## config.mk

```make
export PLATFORM = ihp-sg13g2
export DESIGN_NAME = dma_copy_engine
export DESIGN_NICKNAME = d
export VERILOG_FILES = /design/src/rtl/dma_pkg.sv /design/src/rtl/dma_watchdog.sv /design/src/rtl/dma_copy_engine.sv
export SDC_FILE = /design/constraint.sdc
export NUM_CORES = 1
export LEC_CHECK = 0
export BUFFER_PORTS_ARGS = -buffer_cell sg13g2_buf_1
export CAP_MARGIN = 20
export CORE_ASPECT_RATIO = 1.2
export CORE_MARGIN = 22
export CORE_UTILIZATION = 58
export DETAILED_ROUTE_END_ITERATION = 10
export PLACE_DENSITY = 0.87
export SLEW_MARGIN = 30
export SYNTH_ARGS = -nofsm -noshare
export SYNTH_HDL_FRONTEND = slang
export SYNTH_SLANG_ARGS = --single-unit
```

## constraint.sdc

```tcl
create_clock -name clk -period 7.2 [get_ports clk]
set_input_delay 0.36 -clock clk [delete_from_list [all_inputs] [get_ports clk]]
set_output_delay 0.36 -clock clk [all_outputs]
set_load 0.05 [all_outputs]
```

## src/rtl/dma_pkg.sv

```systemverilog
// Shared types and default sizes for the DMA copy engine.
// ABORT exists only when DMA_TIMEOUT_EN is defined.
package dma_pkg;

  localparam int unsigned ADDR_W_DEF  = 48;
  localparam int unsigned DATA_W_DEF  = 64;
  localparam int unsigned LEN_W_DEF   = 16;
  localparam int unsigned TIMEOUT_DEF = 64;

  typedef enum logic [2:0] {
    IDLE,
    RD_REQ,
    RD_WAIT,
    WR_REQ,
`ifdef DMA_TIMEOUT_EN
    FINISH,
    ABORT
`else
    FINISH
`endif
  } state_e;

endpackage

```

## src/rtl/dma_watchdog.sv

```systemverilog
// Read-data watchdog: counts cycles spent in RD_WAIT and flags expiry.
// Compiled only when DMA_TIMEOUT_EN is defined.
`ifdef DMA_TIMEOUT_EN
module dma_watchdog #(
  parameter int unsigned TIMEOUT = 64
) (
  input  logic clk,
  input  logic rst,
  input  logic load,
  input  logic active,
  input  logic mem_valid,
  output logic expired
);

  localparam int unsigned CW = $clog2(TIMEOUT + 1);

  logic [CW-1:0] cnt_q, cnt_d;

  always_comb begin
    cnt_d = cnt_q;
    if (load) cnt_d = '0;
    else if (active) cnt_d = mem_valid ? '0 : cnt_q + CW'(1);
  end

  // Fires on the last waiting cycle so the abort lands TIMEOUT cycles after entry.
  assign expired = active && !mem_valid && (cnt_q == CW'(TIMEOUT - 1));

  always_ff @(posedge clk or posedge rst) begin
    if (rst) cnt_q <= '0;
    else     cnt_q <= cnt_d;
  end

endmodule
`endif

```

## src/rtl/dma_copy_engine.sv

```systemverilog
// Word-by-word memory-to-memory copy initiator: read, wait for data, write.
// Define DMA_TIMEOUT_EN to add the read-data watchdog and the err/ABORT path.
module dma_copy_engine
  import dma_pkg::*;
#(
  parameter int unsigned ADDR_W  = ADDR_W_DEF,
  parameter int unsigned DATA_W  = DATA_W_DEF,
  parameter int unsigned LEN_W   = LEN_W_DEF,
  parameter int unsigned TIMEOUT = TIMEOUT_DEF
) (
  input  logic              clk,
  input  logic              rst,
  input  logic              cmd_valid,
  output logic              cmd_ready,
  input  logic [ADDR_W-1:0] cmd_src,
  input  logic [ADDR_W-1:0] cmd_dst,
  input  logic [LEN_W-1:0]  cmd_len,
  output logic              mem_req,
  output logic              mem_we,
  output logic [ADDR_W-1:0] mem_addr,
  output logic [DATA_W-1:0] mem_wdata,
  input  logic              mem_valid,
  input  logic [DATA_W-1:0] mem_rdata,
  output logic              busy,
  output logic              done,
  output logic              err
);

  state_e            state_q, state_d;
  logic [ADDR_W-1:0] src_q, src_d, dst_q, dst_d;
  logic [LEN_W-1:0]  rem_q, rem_d;
  logic [DATA_W-1:0] data_q, data_d;
  logic              wd_expired;

  logic              cmd_ready_q, cmd_ready_d, busy_q, busy_d;
  logic              done_q, done_d, err_q, err_d;
  logic              mem_req_q, mem_req_d, mem_we_q, mem_we_d;
  logic [ADDR_W-1:0] mem_addr_q, mem_addr_d;
  logic [DATA_W-1:0] mem_wdata_q, mem_wdata_d;

`ifdef DMA_TIMEOUT_EN
  dma_watchdog #(.TIMEOUT(TIMEOUT)) u_wd (
    .clk       (clk),
    .rst       (rst),
    .load      (state_d == RD_WAIT && state_q != RD_WAIT),
    .active    (state_q == RD_WAIT),
    .mem_valid (mem_valid),
    .expired   (wd_expired)
  );
`else
  assign wd_expired = 1'b0;
`endif

  always_comb begin
    state_d = state_q;
    src_d   = src_q;
    dst_d   = dst_q;
    rem_d   = rem_q;
    data_d  = data_q;
    case (state_q)
      IDLE: if (cmd_valid) begin
        src_d   = cmd_src;
        dst_d   = cmd_dst;
        rem_d   = cmd_len;
        state_d = (cmd_len == '0) ? FINISH : RD_REQ;
      end
      RD_REQ:  state_d = RD_WAIT;
      RD_WAIT: begin
        if (mem_valid) begin
          data_d  = mem_rdata;
          state_d = WR_REQ;
        end
`ifdef DMA_TIMEOUT_EN
        else if (wd_expired) state_d = ABORT;
`endif
      end
      WR_REQ: begin
        src_d   = src_q + ADDR_W'(1);
        dst_d   = dst_q + ADDR_W'(1);
        rem_d   = rem_q - LEN_W'(1);
        state_d = (rem_q == LEN_W'(1)) ? FINISH : RD_REQ;
      end
      default: state_d = IDLE;
    endcase
  end

  // Outputs are decoded from the next state so they are registered yet
  // line up with the state they describe.
  always_comb begin
    cmd_ready_d = (state_d == IDLE);
    busy_d      = (state_d != IDLE);
    done_d      = (state_d == FINISH);
`ifdef DMA_TIMEOUT_EN
    err_d       = (state_d == ABORT);
`else
    err_d       = 1'b0;
`endif
    mem_req_d   = (state_d == RD_REQ) || (state_d == WR_REQ);
    mem_we_d    = (state_d == WR_REQ);
    mem_addr_d  = mem_addr_q;
    mem_wdata_d = mem_wdata_q;
    if (state_d == RD_REQ) mem_addr_d = src_d;
    if (state_d == WR_REQ) begin
      mem_addr_d  = dst_d;
      mem_wdata_d = data_d;
    end
  end

  always_ff @(posedge clk or posedge rst) begin
    if (rst) begin
      state_q     <= IDLE;
      src_q       <= '0;
      dst_q       <= '0;
      rem_q       <= '0;
      data_q      <= '0;
      cmd_ready_q <= 1'b1;
      busy_q      <= 1'b0;
      done_q      <= 1'b0;
      err_q       <= 1'b0;
      mem_req_q   <= 1'b0;
      mem_we_q    <= 1'b0;
      mem_addr_q  <= '0;
      mem_wdata_q <= '0;
    end else begin
      state_q     <= state_d;
      src_q       <= src_d;
      dst_q       <= dst_d;
      rem_q       <= rem_d;
      data_q      <= data_d;
      cmd_ready_q <= cmd_ready_d;
      busy_q      <= busy_d;
      done_q      <= done_d;
      err_q       <= err_d;
      mem_req_q   <= mem_req_d;
      mem_we_q    <= mem_we_d;
      mem_addr_q  <= mem_addr_d;
      mem_wdata_q <= mem_wdata_d;
    end
  end

  assign cmd_ready = cmd_ready_q;
  assign busy      = busy_q;
  assign done      = done_q;
  assign err       = err_q;
  assign mem_req   = mem_req_q;
  assign mem_we    = mem_we_q;
  assign mem_addr  = mem_addr_q;
  assign mem_wdata = mem_wdata_q;

endmodule

```

* After elaboration in Yosys (flattened, before gate mapping) *
Index checks and enable logic that the tools add are counted.

operators by class
  add/sub/neg operators = 3
  equality and inequality tests = 8
  mux-type cells = 15
  reduce and logical (&&, ||, !) cells = 8

operator list
  operator                                               count
  two-way mux 48 bit                                     4
  case mux 48 bit (2 select lines)                       2
  two-way mux 64 bit                                     2
  adder 48 x 1 -> 48 bit (second input constant)         2
  case mux 16 bit (2 select lines)                       1
  equality test 16 x 1 -> 1 bit (second input constant)  1
  logical NOT 16 bit                                     1
  two-way mux 16 bit                                     1
  subtractor 16 x 1 -> 16 bit (second input constant)    1
  two-way mux 3 bit                                      4
  case mux 3 bit (4 select lines)                        1
  equality test 3 x 2 -> 1 bit (second input constant)   3
  equality test 3 x 1 -> 1 bit (second input constant)   2
  logical NOT 3 bit                                      2
  nonzero test 2 bit                                     2
  equality test 3 bit (second input constant)            1
  nonzero test 3 bit                                     1
  != test 2 bit (second input constant)                  1
  AND reduction 2 bit                                    1
  logical OR 1 bit                                       1

word-level totals
  register bits after elaboration = 296
  bits of input ports = 180
  output and inout port bits = 118

* Longest topological paths before layout *
Gate-level depths: netlist of run 1.

  depth after elaboration = 7
  mapped depth = 11

* Worst setup path after synthesis of run 1 *
No wires, ideal clock.

  path kind = register -> register
  start = register, netlist name mem_req
  end = register mem_addr_q[11] (netlist: mem_addr[11])
  arrival = 1.423 ns
  data required time = 7.078 ns
  path slack = 5.655 ns
  stages on the path, launching flop included = 11
  path buffers = 4
  cells stage by stage = dfrbpq_1 > buf_1 > and2_1 > and2_1 > buf_1 > o21ai_1 > nand2_1 > buf_2 > buf_4 > mux2_1 > mux2_1

RTL lines
  element               line                    RTL
  to (signal assigned)  dma_copy_engine.sv:136  mem_addr_q <= mem_addr_d;
  to (decl)             dma_copy_engine.sv:38   logic [ADDR_W-1:0] mem_addr_q, mem_addr_d;

==> metrics.md, run 1 <==
| Metric | Value |
|---|---|
| Status | `completed` |
| Post-synth top cells | `230 x dfrbpq_1, 104 x mux2_1, 102 x inv_1, 97 x nand2_1, 94 x o21ai_1` |
| Leakage | `between 800 and 900 nW` |
| Pin count of the biggest net entering global routing | `9` |
| Core area | `roughly 38000 um^2` |
| Library cells used by synthesis | `34` |
| DR vias | `approximately 12000` |
| Vias in the first global route | `around 12000` |
| Relative slew slack | `78.7%` |
| Root Driver | `buf_8` |
| Residual DRC | `0` |
| Slew Limit Fails | `0` |
| Max Cap Violations | `0` |
| Area Growth Syn to Fin | `16.9%` |
| Post-Syn Nets | `1519` |
| Most frequent cell after synthesis | `dfrbpq_1` |
| I/O pin count | `298` |
| Layout Skew | `0.0135 ns` |
| Worst-Margin Slew | `0.534 ns` |
| Die width | `224 um` |
| Std cell rows | `56` |
| Max-fanout violation count | `0` |
| Setup TNS | `0 ns` |
| ANT cells | `0` |
| Worst EP arrival | `2.42 ns` |
| Top cells by area, synth | `dfrbpq_1 50%, mux2_1 8.4%, o21ai_1 3.8%` |
| Setup crit start kind | `flip-flop` |
| Share of the synthesized area in the top cell type | `50.2%` |
| Vias per inst | `7.30` |
| CP Max Fanout | `8` |
| Post-CTS Setup Bufs | `0` |
| Full die area | `58000 um^2` |
| Crit. End Element | `flip-flop` |
| Final worst setup slack | `4.96 ns` |
| # port buffers | `roughly 300` |
| DR pass1 iterations | `4` |
| Grt ovf | `0` |
| Initial antenna violation count | `0` |
| Htree depth | `3` |
| Placement Cell Area | `24600 um^2` |
| Filler instances | `between 1500 and 2000` |
| Routed Antenna Nets | `0` |
| Synth area leader | `dfrbpq_1` |
| Number of synthesized register bits | `between 200 and 250` |
| CTS Buf Count | `38` |
| Hold path cells | `2` |
| Final Hold Viols | `0` |
| Synth Instances | `around 1300` |
| Synth Warn # | `1` |
| # resized after CTS | `0` |
| WL Metal4 | `5.68 mm` |
| Power density over the cells | `236 nW/um^2` |
| Total Power | `roughly 6.2 mW` |
| Maximum root-to-sink buffer count | `3` |
| Worst Hold Class | `input port to flip-flop` |
| Final setup vio count | `0` |
| FMAX | `446 MHz` |
| Clock Sinks | `230` |
| Period Utilization, post-route | `a little under a third` |
| Wire length on Metal3 | `approximately 27 mm` |
| Drt initial violations | `1125` |
| Worst setup path class | `flip-flop to flip-flop` |
| Worst-path clk slew | `about 0.030 ns` |
| Path depth of the worst reg2reg path | `8` |
| CTS tree | `done` |
| Min Tclk post-route | `roughly 2.2 ns` |
| First-pass GRT wire length | `90.0 mm` |
| DP HPWL | `48.5 mm` |
| WL per Instance | `35.9 um` |
| RSZ-0062 raised after global routing | `false` |
| Worst EP required | `7.37 ns` |
| Wl on Metal2 | `27.6 mm` |
| Hold Buf Count CTS | `0` |
| Clock Latency Late Sink | `around 0.3 ns` |
| Layout cell share with drive strength beyond 1 | `3.08%` |
| Synth Cell Area | `~22000 um^2` |
| Nets@finish | `1866` |
| Register area share after synthesis | `50.2%` |
| Total track usage | `13.4%` |
| Place WS | `4.82 ns` |
| Syn Area/Cell | `16.8 um^2` |
| Final WL | `slightly above 60 mm` |
| Die height | `around 260 um` |
| N_taps | `0` |
| GP Congestion | `0.650` |
| Worst vdd ir | `2.88 mV` |
| Post-synth top flop | `dfrbpq_1` |
| Initial Util | `about 59%` |
| Fin area | `26200 um^2` |
[cell families (layout without fill, tap and decap cells)]
logic type,count (synthesis),count (layout),share of synthesized area (%)
simple gates,491,491,20.8
buf+inv,231,580,7.12
mux,104,104,8.41
xor+xnor,9,9,0.582
compound gates,273,273,12.8
flops,230,230,50.2
other cells,1,1,0.0324
[through the flow]
step | std cells | hold slack (ns) | utilization [%]
after floorplan | 1339 | 0.274 | -
after global placement | 1646 | 0.286 | 64.8
after detailed placement | 1646 | 0.296 | 64.8
after CTS | 1688 | 0.235 | 69.2
after global routing | 1688 | 0.229 | 69.2
final | 1688 | 0.250 | 69.2
[metal layers]
metal / up-vias / track usage, % / part of all wire (%)
Metal4: 12 / 1.71 / 9.4
Metal5: - / 0 / 0.12
Metal1: 5693 / - / -
Metal2: 5869 / 32.7 / 46
Metal3: 742 / 20.8 / 45
[layout by cell type, fill, tap and decap left out, types with 32 or more instances in the layout]
| master | synthesis | routed |
|---|---|---|
| mux2_1 | 104 | 104 |
| a22oi_1 | 62 | 62 |
| nand3_1 | 68 | 68 |
| buf_16 | 0 | 32 |
| a21oi_1 | 60 | 60 |
| nand4_1 | 51 | 51 |
| nor3_1 | 50 | 50 |
| nand2_1 | 97 | 97 |
| buf_1 | 85 | 436 |
| a221oi_1 | 46 | 46 |
| nor4_1 | 35 | 35 |
| nor2_1 | 74 | 74 |
| o21ai_1 | 94 | 94 |
| dfrbpq_1 | 230 | 230 |
| inv_1 | 102 | 102 |
[state kept, by name (all words and copies together) (netlist names)]
register   count
src_q         48
mem_req        1
dst_q         48
mem_we         1
done           1
cmd_ready      1
state_q        1
mem_wdata     64
rem_q         16
mem_addr      48
busy           1
[where the power goes]
| part | switching, mW | internal, mW |
|---|---|---|
| registers | 0.334 | 2.58 |
| logic | 1.47 | 0.678 |
| clock network | 0.388 | 0.737 |
[critical path, stage by stage, from the launching register on]
cell and delay (ns):
dfrbpq_1 0.25, nand2b_1 0.18, nor2_1 0.33, o21ai_1 0.27
nand2_1 0.24, buf_1 0.24, buf_1 0.28, mux2_1 0.22
mux2_1 0.11
[worst paths after layout]
path / start / end / slack, ns
min: mem_rdata[0] / mem_wdata[0] / 0.25
max in group asynchronous: rst / src_q[46] / 5.80
max reg2reg: done / mem_addr[8] / 4.96
min in group asynchronous: rst / dst_q[21] / 0.37
min reg2reg: mem_addr[10] / mem_addr[10] / 0.31
max: done / mem_addr[8] / 4.96
[area by class of cell]
cell class	instances	area (um^2)	area share, %
sequential	230	11300	43.0
inverter	102	555	2.12
timing repair buffer	436	3160	12.1
clock inverter	1	7.26	0.0277
multi-input combinational	877	9560	36.5
clock buffer	41	1660	6.34
tie	1	7.26	0.0277
Power figures use the tool's default switching activity.
==> run 2: changes to the inputs <==
CORE_UTILIZATION = 54   (was 58)
PLACE_DENSITY = 0.82   (was 0.87)
clock period = 2.2 ns   (was 7.2 ns; I/O delays follow)
==> run 2 against run 1 <==
Effect of this change:
- cell count up 3.6%
- sequential share of layout area shrank 1.3 points
- clock power rose to 3.3 times the previous value
- via count grew 0.55%
- core utilization fell by 2.8 points
- largest power group unchanged
==> metrics.md, run 2 (synthesis gave the netlist of run 1 again) <==
| Metric | Value |
|---|---|
| Status | `completed` |
| Nets@finish | `1926 (+3.2%)` |
| R2r setup slk | `0.21 ns (-4.75 ns)` |
| Clock Latency Late Sink | `0.30 ns (about the same)` |
| WL per Instance | `35.7 um (-0.45%)` |
| CP Max Fanout | `8 (unchanged)` |
| FF/Latch Area | `11300 um^2 (unchanged)` |
| Sw frac | `35.3% (-0.19 points)` |
| Worst min-delay path startpoint | `cmd_dst[14]` |
| RSZ-0062 raised after global routing | `false` |
| Drt initial violations | `1089 (-3.2%)` |
| Min Tclk post-route | `1.99 ns (-0.253 ns)` |
| Std cell rows | `58 (+3.6%)` |
| Die width | `230 um (+2.9%)` |
| Path depth of the worst reg2reg path | `7 (-1)` |
| Core area | `40700 um^2 (+7.5%)` |
| Max FFs per register | `64 (unchanged)` |
| DP HPWL | `48.1 mm (-0.76%)` |
| Psw | `7.17 mW (+230%)` |
| Max-fanout violation count | `0 (unchanged)` |
| Residual DRC | `0 (unchanged)` |
| Most frequent cells in the layout | `440 x buf_1, 230 x dfrbpq_1, 104 x mux2_1, 101 x inv_1, 97 x nand2_1` |
| Grt ovf | `0 (unchanged)` |
| # resized after CTS | `0 (unchanged)` |
| Setup crit start kind | `flip-flop` |
| Final WL | `62.4 mm (+3.1%)` |
| First-pass GRT wire length | `89.0 mm (-1.2%)` |
| Layout cell share with drive strength beyond 1 | `4.06% (+0.98 points)` |
| Crit. End Element | `flip-flop` |
| Hold path cells | `3 (+1)` |
| Placement Cell Area | `24800 um^2 (+0.83%)` |
| CTS tree | `done` |
| Post-CTS Setup Bufs | `0 (unchanged)` |
| Clock power frac | `18.1% (about the same)` |
| Setup TNS | `0 ns (unchanged)` |
| Relative slew slack | `76.7% (-2.0 points)` |
| Area of the multi-input gates | `9560 um^2 (unchanged)` |
| Clock Sinks | `230 (unchanged)` |
| Pin count of the biggest net entering global routing | `9 (unchanged)` |
| Filler instances | `1911 (+11%)` |
| Initial Util | `55.1% (-4.1 points)` |
| Internal power | `13.2 mW (+230%)` |
| Reg-to-reg endpoint | `mem_addr[45]` |
| Worst-Margin Slew | `0.585 ns (+0.0512 ns)` |
| Htree depth | `3 (unchanged)` |
| N_taps | `0 (unchanged)` |
| ANT cells | `0 (unchanged)` |
| Total track usage | `12.7% (-0.76 points)` |
| DR pass1 iterations | `5 (+1)` |
| I/O pin count | `298 (unchanged)` |
| Final Hold Viols | `0 (unchanged)` |
| Vias per inst | `7.08 (-2.9%)` |
| Worst EP arrival | `2.15 ns (-0.27 ns)` |
| Fin area | `27100 um^2 (+3.1%)` |
| Worst setup path class | `flip-flop to flip-flop` |
| Root Driver | `buf_8` |
| Routed Antenna Nets | `0 (unchanged)` |
| CTS Buf Count | `38 (unchanged)` |
| Maximum root-to-sink buffer count | `3 (unchanged)` |
| Hold endpoint | `dst_q[14]` |
| # port buffers | `296 (unchanged)` |
| Initial antenna violation count | `0 (unchanged)` |
| Final setup vio count | `0 (unchanged)` |
| Worst EP required | `2.36 ns (-5.01 ns)` |
| Full die area | `61500 um^2 (+6.0%)` |
| GP Congestion | `0.573 (-12%)` |
| Area Growth Syn to Fin | `20.6%` |
| Slew Limit Fails | `0 (unchanged)` |
| Max Cap Violations | `0 (unchanged)` |
| Worst Hold Class | `input port to flip-flop` |
| Power density over the cells | `752 nW/um^2 (+220%)` |
| Reg2reg start | `mem_req` |
| DR vias | `12400 (+0.55%)` |
| Vias in the first global route | `11800 (-0.98%)` |
| Die height | `267 um (+3.0%)` |
| Leakage | `1040 nW (+16%)` |
| Period Utilization, post-route | `90.5% (+59 points)` |
| Most common cell after layout, fill and taps aside | `buf_1` |
| Sequential power share | `46.9% (-0.2 points)` |
| Comb pwr share | `35.0% (+0.3 points)` |
| FMAX | `502 MHz (+13%)` |
| Worst-path clk slew | `0.03 ns (about the same)` |
| Layout Skew | `0.0186 ns (+0.00505 ns)` |
| Worst vdd ir | `23.5 mV (+720%)` |
run 2: final cells by class:
| cell class | count | share of cell area, % |
|---|---|---|
| clock buffers | 41 | 6.15 |
| clock inverters | 1 | 0.0268 |
| inverters | 102 | 2.07 |
| multi-input cells | 877 | 35.3 |
| flip-flops and latches | 230 | 41.7 |
| tie cells | 1 | 0.0268 |
| repair buffers | 496 | 14.7 |
run 2: per-layer routing:
metal / track usage [%] / routed length, um / share of wire (%) / vias to the layer above
Metal5: 0 / 18 / 0.029 / -
Metal4: 1.41 / 5580 / 8.9 / 9
Metal3: 19.1 / 27600 / 44 / 669
Metal2: 31.4 / 29200 / 47 / 5898
Metal1: - / - / - / 5808
run 2: timing repair:
item	CTS	global route
hold buffers	24	14
endpoints found under the hold margin	24	14
setup endpoints to repair	0	0
run 2: worst max-delay path, stage by stage, from the launching register on:
cell and delay, ns:
dfrbpq_1 0.23, or2_1 0.16, o21ai_1 0.48, buf_1 0.35
and3_1 0.18, a221oi_1 0.08, nor4_1 0.26, o21ai_1 0.11
run 2: power groups by stage:
stage / Combinational, mW / Sequential (mW) / Clock [mW]
after floorplan: 3.54 / 10.8 / 0
after global placement: 6.80 / 9.42 / 0
after detailed placement: 6.93 / 9.50 / 0
after CTS: 7.02 / 9.47 / 3.67
after global routing: 7.63 / 9.68 / 3.83
final: 7.11 / 9.54 / 3.69
run 2: metrics by stage:
step                hold WS (ns)  std cells  total power, mW  utilization [%]  setup slack, ns
floorplan                  0.206       1339             14.3                -            0.655
global placement           0.287       1668             16.2             60.8            0.338
detailed placement         0.287       1668             16.4             60.8            0.318
CTS                     0.000367       1734             20.2             65.9            0.279
global route            -0.00377       1748             21.1             66.4           0.0772
finish                    0.0124       1748             20.3             66.4            0.208
run 2: worst max path at each step:
stage / start / to / cells past startpoint
5_1_grt: done / mem_addr[45] / 7
6_report: mem_req / mem_addr[45] / 7
2_1_floorplan: mem_req / mem_addr[19] / 10
4_1_cts: done / mem_addr[45] / 7
3_5_place_dp: done / mem_addr[45] / 7
3_3_place_gp: mem_req / mem_addr[45] / 7
==> run 3: changes to the inputs <==
--- a/config.mk
+++ b/config.mk
@@ -8,3 +8,3 @@
 export BUFFER_PORTS_ARGS = -buffer_cell sg13g2_buf_1
-export CAP_MARGIN = 20
+export CAP_MARGIN = 10
 export CORE_ASPECT_RATIO = 1.2
==> constraint.sdc (replaced) <==
create_clock -name clk -period 2.2 [get_ports clk]
set_input_delay 0.44 -clock clk [delete_from_list [all_inputs] [get_ports clk]]
set_output_delay 0.44 -clock clk [all_outputs]
set_load 0.05 [all_outputs]
==> run 3 against run 2 <==
Effect of this change:
- largest power group unchanged
- via count decreased by 1.9%
- sequential share of layout area increased by 0.87 points
- global-route usage decreased by 0.23 points
- clock power decreased by 1%
- die area unchanged
- clock skew decreased by 0.0051 ns
==> metrics.md, run 3 (synthesis gave the netlist of run 1 again) <==
| Metric | Value |
|---|---|
| Status | `completed` |
| Htree depth | `3 (unchanged)` |
| Period Utilization, post-route | `88.4% (-2.1 points)` |
| # port buffers | `296 (unchanged)` |
| Filler instances | `1932 (+1.1%)` |
| Total track usage | `12.4% (-0.23 points)` |
| Worst path cell trace | `nand3_1 -> or4_2 -> nor3_1 -> buf_1 -> buf_1 -> a21oi_1 -> o21ai_1 -> a221oi_1` |
| Die width | `230 um (unchanged)` |
| Grt ovf | `0 (unchanged)` |
| FMAX | `514 MHz (+2.4%)` |
| Final Hold Viols | `0 (unchanged)` |
| Slowest-stage cell, CP | `or4_2` |
| Drt initial violations | `1106 (+1.6%)` |
| DR pass1 iterations | `5 (unchanged)` |
| CP top delay family | `simple AND/OR/NAND/NOR gates` |
| Worst EP required | `2.35 ns (about the same)` |
| Final setup vio count | `0 (unchanged)` |
| Slew Limit Fails | `0 (unchanged)` |
| RSZ-0062 raised after global routing | `false` |
| Layout Skew | `0.0135 ns (-0.00505 ns)` |
| Clock Latency Late Sink | `0.29 ns (about the same)` |
| Worst-Margin Slew | `0.526 ns (-0.0592 ns)` |
| Maximum root-to-sink buffer count | `3 (unchanged)` |
| Relative slew slack | `79.0% (+2.4 points)` |
| Place WS | `0.230 ns (-0.0885 ns)` |
| Max Cap Violations | `0 (unchanged)` |
| FF/Latch Area | `11300 um^2 (unchanged)` |
| Core area | `40700 um^2 (unchanged)` |
| Fin cells | `1718 (-1.7%)` |
| Root Driver | `buf_8` |
| CP Buf/Inv Count | `2 (+1)` |
| CTS Buf Count | `38 (unchanged)` |
| Final WL | `60.1 mm (-3.7%)` |
| Vias per inst | `7.07 (-0.18%)` |
| CTS tree | `done` |
| DP HPWL | `48.9 mm (+1.7%)` |
| Leakage | `1060 nW (+2.2%)` |
| I/O pin count | `298 (unchanged)` |
| Residual DRC | `0 (unchanged)` |
| Worst-path clk slew | `0.02 ns (about the same)` |
| DR vias | `12200 (-1.9%)` |
| Vias in the first global route | `11700 (-0.94%)` |
| WL per Instance | `35.0 um (-2.1%)` |
| Area Growth Syn to Fin | `18.1%` |
| Setup TNS | `0 ns (unchanged)` |
| Std cell rows | `58 (unchanged)` |
| Worst Hold Class | `flip-flop to flip-flop` |
| Nets@finish | `1896 (-1.6%)` |
| Fin area | `26500 um^2 (-2.1%)` |
| Crit. End Element | `flip-flop` |
| Most common cell after layout, fill and taps aside | `buf_1` |
| Hold Buf Count CTS | `0 (-100%)` |
| Die height | `267 um (unchanged)` |
| Most frequent cells in the layout | `444 x buf_1, 230 x dfrbpq_1, 104 x mux2_1, 101 x inv_1, 97 x nand2_1` |
| Area of the multi-input gates | `9560 um^2 (unchanged)` |
| Setup crit start kind | `flip-flop` |
| Layout cell share with drive strength beyond 1 | `4.37% (+0.30 points)` |
| Pin count of the biggest net entering global routing | `9 (unchanged)` |
| Placement Cell Area | `24800 um^2 (+0.26%)` |
| Worst setup path class | `flip-flop to flip-flop` |
| Min Tclk post-route | `1.94 ns (-0.0468 ns)` |
| Post-CTS Setup Bufs | `0 (unchanged)` |
| Reg2reg start | `dst_q[9]` |
| First-pass GRT wire length | `87.8 mm (-1.3%)` |
| Crit path top cell by count | `buf_1` |
| Max-fanout violation count | `0 (unchanged)` |
| N_taps | `0 (unchanged)` |
| Dpl cells | `1676 (+0.48%)` |
| Worst vdd ir | `13.1 mV (-44%)` |
| Initial antenna violation count | `0 (unchanged)` |
| Worst EP arrival | `2.09 ns (-0.06 ns)` |
| Worst min-delay path startpoint | `mem_addr[46]` |
| Routed Antenna Nets | `0 (unchanged)` |
| GP Congestion | `0.566 (-1.2%)` |
| Max FFs per register | `64 (unchanged)` |
| CP Max Fanout | `7 (-1)` |
| Initial Util | `55.1% (unchanged)` |
| Power density over the cells | `763 nW/um^2 (+1.4%)` |
| ANT cells | `0 (unchanged)` |
| Start point of the critical path | `dst_q[9]` |
| Full die area | `61500 um^2 (unchanged)` |
| CP max stage delay | `0.38 ns (-0.10 ns)` |
| Final worst setup slack | `0.255 ns (+0.0468 ns)` |
| # resized after CTS | `0 (unchanged)` |
| Clock Sinks | `230 (unchanged)` |
==> run 3: final timing paths <==
kind / endpoint / slack [ns] / cells past startpoint
setup / recovery: mem_addr[35] / 0.26 / 8
hold / removal: mem_addr[46] / 0.30 / 2
setup reg to reg: mem_addr[35] / 0.26 / 8
hold reg to reg: mem_addr[46] / 0.30 / 2
max in group asynchronous: mem_addr[33] / 1.08 / 5
min in group asynchronous: dst_q[37] / 0.53 / 3
==> run 3: metrics by stage <==
step	hold WS, ns	power [mW]	utilization [%]
2_1_floorplan	0.274	14.3	-
3_3_place_gp	0.286	16.2	61.0
3_5_place_dp	0.294	16.5	61.0
4_1_cts	0.302	20.2	65.1
5_1_grt	0.303	21.1	65.1
6_report	0.301	20.2	65.1
==> run 3: worst reg2reg max path: cells and delay by family, from the launching register on <==
family          cells  stage delay (ns)
simple gates        3             0.80
compound gates      3             0.47
buf+inv             2             0.32
flops               1             0.22
==> run 3: report_power, final <==
part | internal, mW | switching [mW] | total, mW
sequential | 8.45 | 1.05 | 9.50
combinational | 2.29 | 4.78 | 7.07
clock | 2.41 | 1.23 | 3.64
==> run 3: cell type report <==
| type | count | area share (%) |
|---|---|---|
| Sequential cell | 230 | 42.5 |
| Multi-Input combinational cell | 877 | 36.1 |
| Timing Repair Buffer | 466 | 12.9 |
| Clock buffer | 41 | 6.28 |
| Inverter | 102 | 2.12 |
| Clock inverter | 1 | 0.0274 |
| Tie cell | 1 | 0.0274 |
==> run 3: routing by layer <==
metal   vias to the layer above  wire, um  global-route usage (%)
Metal5                        -       108                       0
Metal4                       15      4630                    1.23
Metal1                     5749         -                       -
Metal3                      625     27000                    19.4
Metal2                     5761     28300                    30.3
